==> src/rtl/if_id_buffer.sv <==
// Fetch-to-decode decoupling queue with first-word-fall-through output.
// A taken-branch flush drops every queued entry so no wrong-path word reaches decode.
module if_id_buffer #(
    parameter int          DEPTH = 2,
    parameter int          XLEN  = 32,
    parameter logic [31:0] NOP   = 32'h00000013
) (
    input  logic            clk,
    input  logic            rst,
    input  logic            if_valid,
    input  logic [XLEN-1:0] if_pc,
    input  logic [XLEN-1:0] if_pc4,
    input  logic [XLEN-1:0] if_inst,
    output logic            if_ready,
    input  logic            flush,
    output logic            id_valid,
    output logic [XLEN-1:0] id_pc,
    output logic [XLEN-1:0] id_pc4,
    output logic [XLEN-1:0] id_inst,
    input  logic            id_ready
);

    localparam int PW = (DEPTH > 1) ? $clog2(DEPTH) : 1;
    localparam int CW = $clog2(DEPTH + 1);

    typedef struct packed {
        logic [XLEN-1:0] pc;
        logic [XLEN-1:0] pc4;
        logic [XLEN-1:0] inst;
    } entry_t;

    entry_t        mem [DEPTH];
    logic [PW-1:0] wr_ptr, rd_ptr;
    logic [CW-1:0] count;
    logic          push, pop;
    entry_t        head;

    function automatic logic [PW-1:0] ptr_inc(input logic [PW-1:0] p);
        return (p == PW'(DEPTH - 1)) ? '0 : p + 1'b1;
    endfunction

    assign if_ready = (count < CW'(DEPTH));
    assign id_valid = (count != '0);
    assign push     = if_valid & if_ready;
    assign pop      = id_valid & id_ready;
    assign head     = mem[rd_ptr];

    assign id_pc   = id_valid ? head.pc   : '0;
    assign id_pc4  = id_valid ? head.pc4  : '0;
    assign id_inst = id_valid ? head.inst : XLEN'(NOP);

    always_ff @(posedge clk) begin
        if (rst || flush) begin
            wr_ptr <= '0;
            rd_ptr <= '0;
            count  <= '0;
        end else begin
            if (push) wr_ptr <= ptr_inc(wr_ptr);
            if (pop)  rd_ptr <= ptr_inc(rd_ptr);
            case ({push, pop})
                2'b10:   count <= count + 1'b1;
                2'b01:   count <= count - 1'b1;
                default: count <= count;
            endcase
        end
    end

    // Storage needs no reset; a write that coincides with rst/flush is never read.
    always_ff @(posedge clk) begin
        if (push) mem[wr_ptr] <= '{pc: if_pc, pc4: if_pc4, inst: if_inst};
    end

endmodule

==> config.mk <==
export PLATFORM = ihp-sg13g2
export DESIGN_NAME = if_id_buffer
export DESIGN_NICKNAME = d
export VERILOG_FILES = /design/src/rtl/if_id_buffer.sv
export SDC_FILE = /design/constraint.sdc
export NUM_CORES = 1
export LEC_CHECK = 0
export ABC_CLOCK_PERIOD_IN_PS = 1400
export BUFFER_PORTS_ARGS = -buffer_cell sg13g2_buf_2
export CORE_MARGIN = 20
export CORE_UTILIZATION = 49
export CTS_CLUSTER_DIAMETER = 100
export CTS_CLUSTER_SIZE = 6
export DETAILED_ROUTE_END_ITERATION = 10
export PLACE_DENSITY = 0.74
export SYNTH_ARGS = -nofsm -noshare
export SYNTH_HDL_FRONTEND = slang
export SYNTH_SLANG_ARGS = --single-unit
==> constraint.sdc <==
create_clock -name clk -period 1.4 [get_ports clk]
set_clock_uncertainty 0.1 [all_clocks]
set_input_delay 0.07 -clock clk [delete_from_list [all_inputs] [get_ports clk]]
set_output_delay 0.07 -clock clk [all_outputs]
set_load 0.05 [all_outputs]
==> metrics, run 1 <==
Critical Path End Type output pin; wire length of the first global-routing pass 52700 um; post-synthesis sequential area ratio 58.1%; fin. max-slew vios 0; Antenna Cells 0; outcome complete, but fails checks; Final setup viols 0; Relative slew margins 89.8%; endpoints failing hold 0; Critical Path AT 1.19 ns; Starting Density 50.8%; initial drt markers 296; Leakage 761 nW; Final #Nets 1446; area grow syn2layout 52.8%; critical path's largest stage delay 0.21 ns; largest net degree at the start of global routing 17; tap cells 0; Buf/Inv on CP 4; area share of the largest cell type after synthesis 58.1%; Hold WC Path Type in -> reg; H-tree levels 5; Core Util, Final 77.7%; die width 224 um; CTS tree built; f_max 733 MHz; Final Non-Filler Cells 1348; layout cell share with drive strength beyond 1 30.0%; CP most frequent cell buf_8; hold slack 0.159 ns; clk buf depth 3; Psw 2.93 mW; drt pass-1 iters 4; WP data required 1.23 ns; internal power 13.5 mW; Rows 47; synthesized flop and latch total 197; synthesized cell area 16600 um^2; Yosys cell types 21; Worst Slack Setup Final 0.0360 ns; PortBufs 198; WS Path Type reg -> out; max-fanout violation count 1; Synth area leaders dfrbpq_1 58%, mux2_1 21%, nand2b_1 5.3%; CTS Buf Count 49; Comb pwr share 12.1%; # DRC 0; post-DP HPWL 24000 um; initial antenna violation count 0; Overflow after GRT 0; max cap viols 0; via count 7053; Synth area leader dfrbpq_1; CP max stage cell dfrbpq_2; placed cell area 19900 um^2; min Tclk post-route 1.36 ns; clock share of power 31.0%; total track usage 9.06%; Final period util 97.4%; unrepaired setup endpoints after global routing true; Layout fillers 1104; Synth Warn # 1; Pwr Total 16.4 mW; crit-path max FO 8; later-pin clock latency in the skew report 0.37 ns; gpl congestion 0.559; CTS root buf buf_8; Avg Cell Area, Syn 22.0 um^2; DIE HEIGHT 224 um; Synth Instances 755; clock-pin transition on the worst setup and hold timing paths 0.03 ns; area of the multi-input gates 6580 um^2; num ports 199; crit start category register; CP cell instances buf_8 -> buf_2 -> buf_8 -> nand2b_1 -> a21oi_2 -> buf_8; setup_tns 0 ns; DP Cell Count 1191; PD cells 647 nW/um^2; CTS sink count 197; Switching Fraction 17.8%; Worst path top cell family by delay buffers and inverters; sequential power share 56.8%; peak supply drop 8.94 mV; Design Area, Final 25400 um^2; vias per cell 5.23; Worst-Margin Slew 0.255 ns; total wire length 36800 um; failing checks max-fanout violations; CORE AREA 32700 um^2; Place WS 0.110 ns; Final ANT Viol Nets 0; Die ar. 50200 um^2; WL per Instance 27.3 um; number of global-route vias before repair 7506; register area 9660 um^2
[layout make-up]
type,instances,area share (%)
sequential,197,38.1
multi-input combinational,499,26.0
timing repair buffer,399,24.3
clock buffer,49,5.93
tie,197,5.64
clock inverter,5,0.107
inverter,2,0.0572
[final timing paths]
path | slack [ns] | end | cells after the start | from
setup reg to reg | 0.15 | mem[0][38] | 5 | count[1]
hold reg to reg | 0.21 | mem[1][61] | 1 | mem[1][61]
hold / removal | 0.16 | mem[0][14] | 3 | if_inst[14]
setup / recovery | 0.04 | id_inst[18] | 6 | register
[worst min-delay path, stage by stage]
cell	delay [ns]
dlygate4sd3_1	0.34
buf_2	0.08
mux2_1	0.08
[Yosys cell counts (all sizes together)]
cell type  instances
or2                1
inv                2
a21oi             94
o21ai              2
tiehi              1
mux2             193
nor2b              2
nand2b            98
nand3              4
buf               56
nor2               6
dfrbpq           197
xor2               2
nand2             96
a22oi              1
[per-layer routing]
layer   track usage [%]  routed length (um)  vias to the layer above
Metal1                -                   -                     3709
Metal2             23.9               21200                     3227
Metal3             13.5               14800                      117
Metal4                0                 867                        0
Metal5                0                   0                        -
[power by group through the flow]
stage               logic (mW)  registers [mW]  clock network [mW]
floorplan                 1.19            9.22                   0
global placement          1.45            9.34                   0
detailed placement        1.48            9.36                   0
CTS                       1.82            9.31                5.14
global route              2.14            9.42                5.38
finish                    1.99            9.33                5.10
[repair_timing]
| action | CTS | global route |
|---|---|---|
| pin swaps | 2 | 29 |
| endpoints found under the setup margin | 94 | 94 |
| endpoints found under the hold margin | 197 | 0 |
| cloned | 0 | 0 |
| hold buffers | 101 | 0 |
| gates resized for setup | 210 | 151 |
| setup buffers | 2 | 0 |
[flip-flops by register name, indices dropped and copies added (netlist names), named ones only]
register	flops
mem	192
count	2
rd_ptr	1
wr_ptr	1
[logic make-up (layout without fill, tap and decap cells)]
family	Yosys count	count (layout)	synth area share, %
buffers and inverters	58	455	4.96
multiplexers	193	193	21.1
flip-flops	197	197	58.1
XOR/XNOR	2	2	0.175
AO/OA/AOI/OAI	97	97	5.31
other	1	197	0.0437
AND/OR/NAND/NOR	207	207	10.3
[layout by cell type, fill, tap and decap left out, types with 3 or more instances in the layout]
cell and count:
nand2b_1 95, mux2_1 193, a21oi_1 13, dfrbpq_2 3, nand2_1 92, nand2b_2 3, buf_1 37, a21oi_2 81
buf_8 149, nor2_1 4, buf_16 18, nand3_1 4, buf_4 21, nand2_2 4, dlygate4sd3_1 101, buf_2 122
inv_1 5, tiehi 197, dfrbpq_1 194
Note: power is estimated with default switching activity, not from simulation.
==> inputs of run 2 (changes only) <==
--- a/config.mk
+++ b/config.mk
@@ -13,6 +13,7 @@
 export CTS_CLUSTER_SIZE = 6
 export DETAILED_ROUTE_END_ITERATION = 10
 export PLACE_DENSITY = 0.74
+export SETUP_SLACK_MARGIN = 0.4
 export SYNTH_ARGS = -nofsm -noshare
 export SYNTH_HDL_FRONTEND = slang
 export SYNTH_SLANG_ARGS = --single-unit
==> run 2 against run 1 <==
Net effect: register-to-register slack better by 0.08 ns; non-clock buffer count is 36 higher; total power up 3.5%; sequential share of layout area is 3.3 points lower; via count rose by 8.5%; combinational power rose by 21%; critical path type unchanged; cell area up 9.6%; the run ends with max-fanout violations, negative setup slack unresolved; largest cell class unchanged; worst hold slack lost 0.049 ns; maximum frequency shrank 2.6%.
==> metrics, run 2 (same netlist as run 1, synthesis figures left out) <==
sequential power share 55.2% (-1.6 points); Die ar. 50200 um^2 (unchanged); Critical Path End Type output pin; drt pass-1 iters 5 (+1); placed cell area 19900 um^2 (+0.37%); Rows 47 (unchanged); max FFs per register 192 (unchanged); number of global-route vias before repair 7887 (+5.1%); failing checks max-fanout violations, negative setup slack; r2r setup slk 0.23 ns (+0.08 ns); area grow syn2layout 67.5%; tap cells 0 (unchanged); total track usage 10.5% (+1.4 points); initial drt markers 388 (+31%); Final ANT Viol Nets 0 (unchanged); wire length of the first global-routing pass 60300 um (+14%); Final setup viols 1 (+1); total wire length 44200 um (+20%); clock share of power 30.7% (-0.3 points); largest net degree at the start of global routing 17 (unchanged); num ports 199 (unchanged); Worst-Margin Slew 0.174 ns (-0.0814 ns); vias per cell 5.53 (+5.7%); most frequent cells in the layout 197 x tiehi, 194 x dfrbpq_1, 193 x mux2_1; Core Util, Final 85.1% (+7.4 points); Most flops, register mem; CTS tree built; Starting Density 50.8% (unchanged); Leakage 686 nW (-9.9%); DP Cell Count 1182 (-0.76%); worst hold path startpoint if_valid; CTS Buf Count 49 (unchanged); Largest regs mem: 192 flops, count: 2 flops; CTS sink count 197 (unchanged); CP cell instances buf_8 -> buf_8 -> buf_8 -> nand2b_1 -> a21oi_2 -> buf_8; Comb pwr share 14.1% (+2.0 points); clock-pin transition on the worst setup and hold timing paths 0.03 ns (about the same); # DRC 0 (unchanged); internal power 13.8 mW (+2.1%); layout cell share with drive strength beyond 1 34.2% (+4.1 points); peak supply drop 6.63 mV (-26%); PD cells 611 nW/um^2 (-5.6%); max cap viols 0 (unchanged); CTS root buf buf_8; Psw 3.22 mW (+9.9%); Place WS 0.152 ns (+0.0423 ns); CP max stage cell dfrbpq_2; min Tclk post-route 1.40 ns (+0.0366 ns); Relative slew margins 93.1% (+3.2 points); Final Non-Filler Cells 1384 (+2.7%); die width 224 um (unchanged); clk buf depth 3 (unchanged); Critical Path AT 1.23 ns (+0.04 ns); max-fanout violation count 1 (unchanged); unrepaired setup endpoints after global routing true; crit-path max FO 8 (unchanged); Antenna Cells 0 (unchanged); Overflow after GRT 0 (unchanged); via count 7656 (+8.5%); hold slack 0.109 ns (-0.0494 ns); later-pin clock latency in the skew report 0.37 ns (about the same); WS Path Type reg -> out; most common cell after layout, fill and taps aside tiehi; Worst path top cell family by delay buffers and inverters; PortBufs 198 (unchanged); CP most frequent cell buf_8; gpl congestion 0.577 (+3.3%); Buf/Inv on CP 4 (unchanged); Critical R2R Launch count[1]; outcome complete, but fails checks; initial antenna violation count 0 (unchanged); crit start category register; Design Area, Final 27800 um^2 (+9.6%); setup_tns -0.000558 ns (-0.000558 ns); Pwr Total 17.0 mW (+3.5%); endpoints failing hold 0 (unchanged); f_max 714 MHz (-2.6%); WP data required 1.23 ns (about the same); Final period util 100% (+2.6 points); post-DP HPWL 24400 um (+1.5%); CORE AREA 32700 um^2 (unchanged); fin. max-slew vios 0 (unchanged); Switching Fraction 18.9% (+1.1 points); critical path's largest stage delay 0.19 ns (-0.02 ns); Final #Nets 1482 (+2.5%); Worst Slack Setup Final -0.000558 ns (-0.0366 ns); DIE HEIGHT 224 um (unchanged); WL per Instance 31.9 um (+17%); Layout fillers 878 (-20%); H-tree levels 5 (unchanged); Hold WC Path Type in -> reg
## run 2: changes by cell type in the layout (fill, tap and decap cells not counted), moves of 10 or more
cell     previous run  this run
buf_16             18        62
buf_8             149       178
buf_2             122       108
a21oi_1            13         1
a21oi_2            81        93
buf_4              21         9
buf_1              37        27
## run 2: cell type report
cell class | count | area (um^2) | share of cell area [%]
multi-input combinational | 499 | 6690 | 24.1
tie | 197 | 1430 | 5.14
sequential | 197 | 9660 | 34.7
timing repair buffer | 435 | 8450 | 30.4
inverter | 2 | 45.4 | 0.163
clock buffer | 49 | 1500 | 5.41
clock inverter | 5 | 27.2 | 0.0979
## run 2: tightest hold or removal path: cells and delay by family
family | cells | cell delay [ns]
and+or+nand+nor | 1 | 0.06
buffers and inverters | 3 | 0.29
muxes | 1 | 0.10
## run 2: worst paths after layout
check | endpoint | cells past startpoint
worst max-delay path | id_pc[15] | 6
worst min register to register | mem[1][65] | 1
worst max register to register | mem[0][60] | 8
worst min-delay path | mem[1][61] | 5
## run 2: routing by layer
metal   GRT usage (%)  up-vias  share of wire [%]  wire length (um)
Metal2           28.0     3639                 58             25600
Metal4         0.0955        2                3.2              1420
Metal5              0        -              0.048                21
Metal1              -     3803                  -                 -
Metal3           15.3      212                 39             17100
## run 2: power groups by stage
stage | registers (mW) | clock network (mW) | logic [mW]
3_3_place_gp | 9.33 | 0 | 1.48
2_1_floorplan | 9.22 | 0 | 1.21
6_report | 9.37 | 5.22 | 2.40
5_1_grt | 9.44 | 5.49 | 2.55
4_1_cts | 9.30 | 5.19 | 2.03
3_5_place_dp | 9.36 | 0 | 1.51
## run 2: what timing repair did
action / in CTS / in global routing
pin swaps: 54 / 33
setup buffers: 11 / 37
endpoints found under the setup margin: 280 / 290
hold buffers: 100 / 0
resized for setup: 394 / 153
endpoints found under the hold margin: 197 / 0
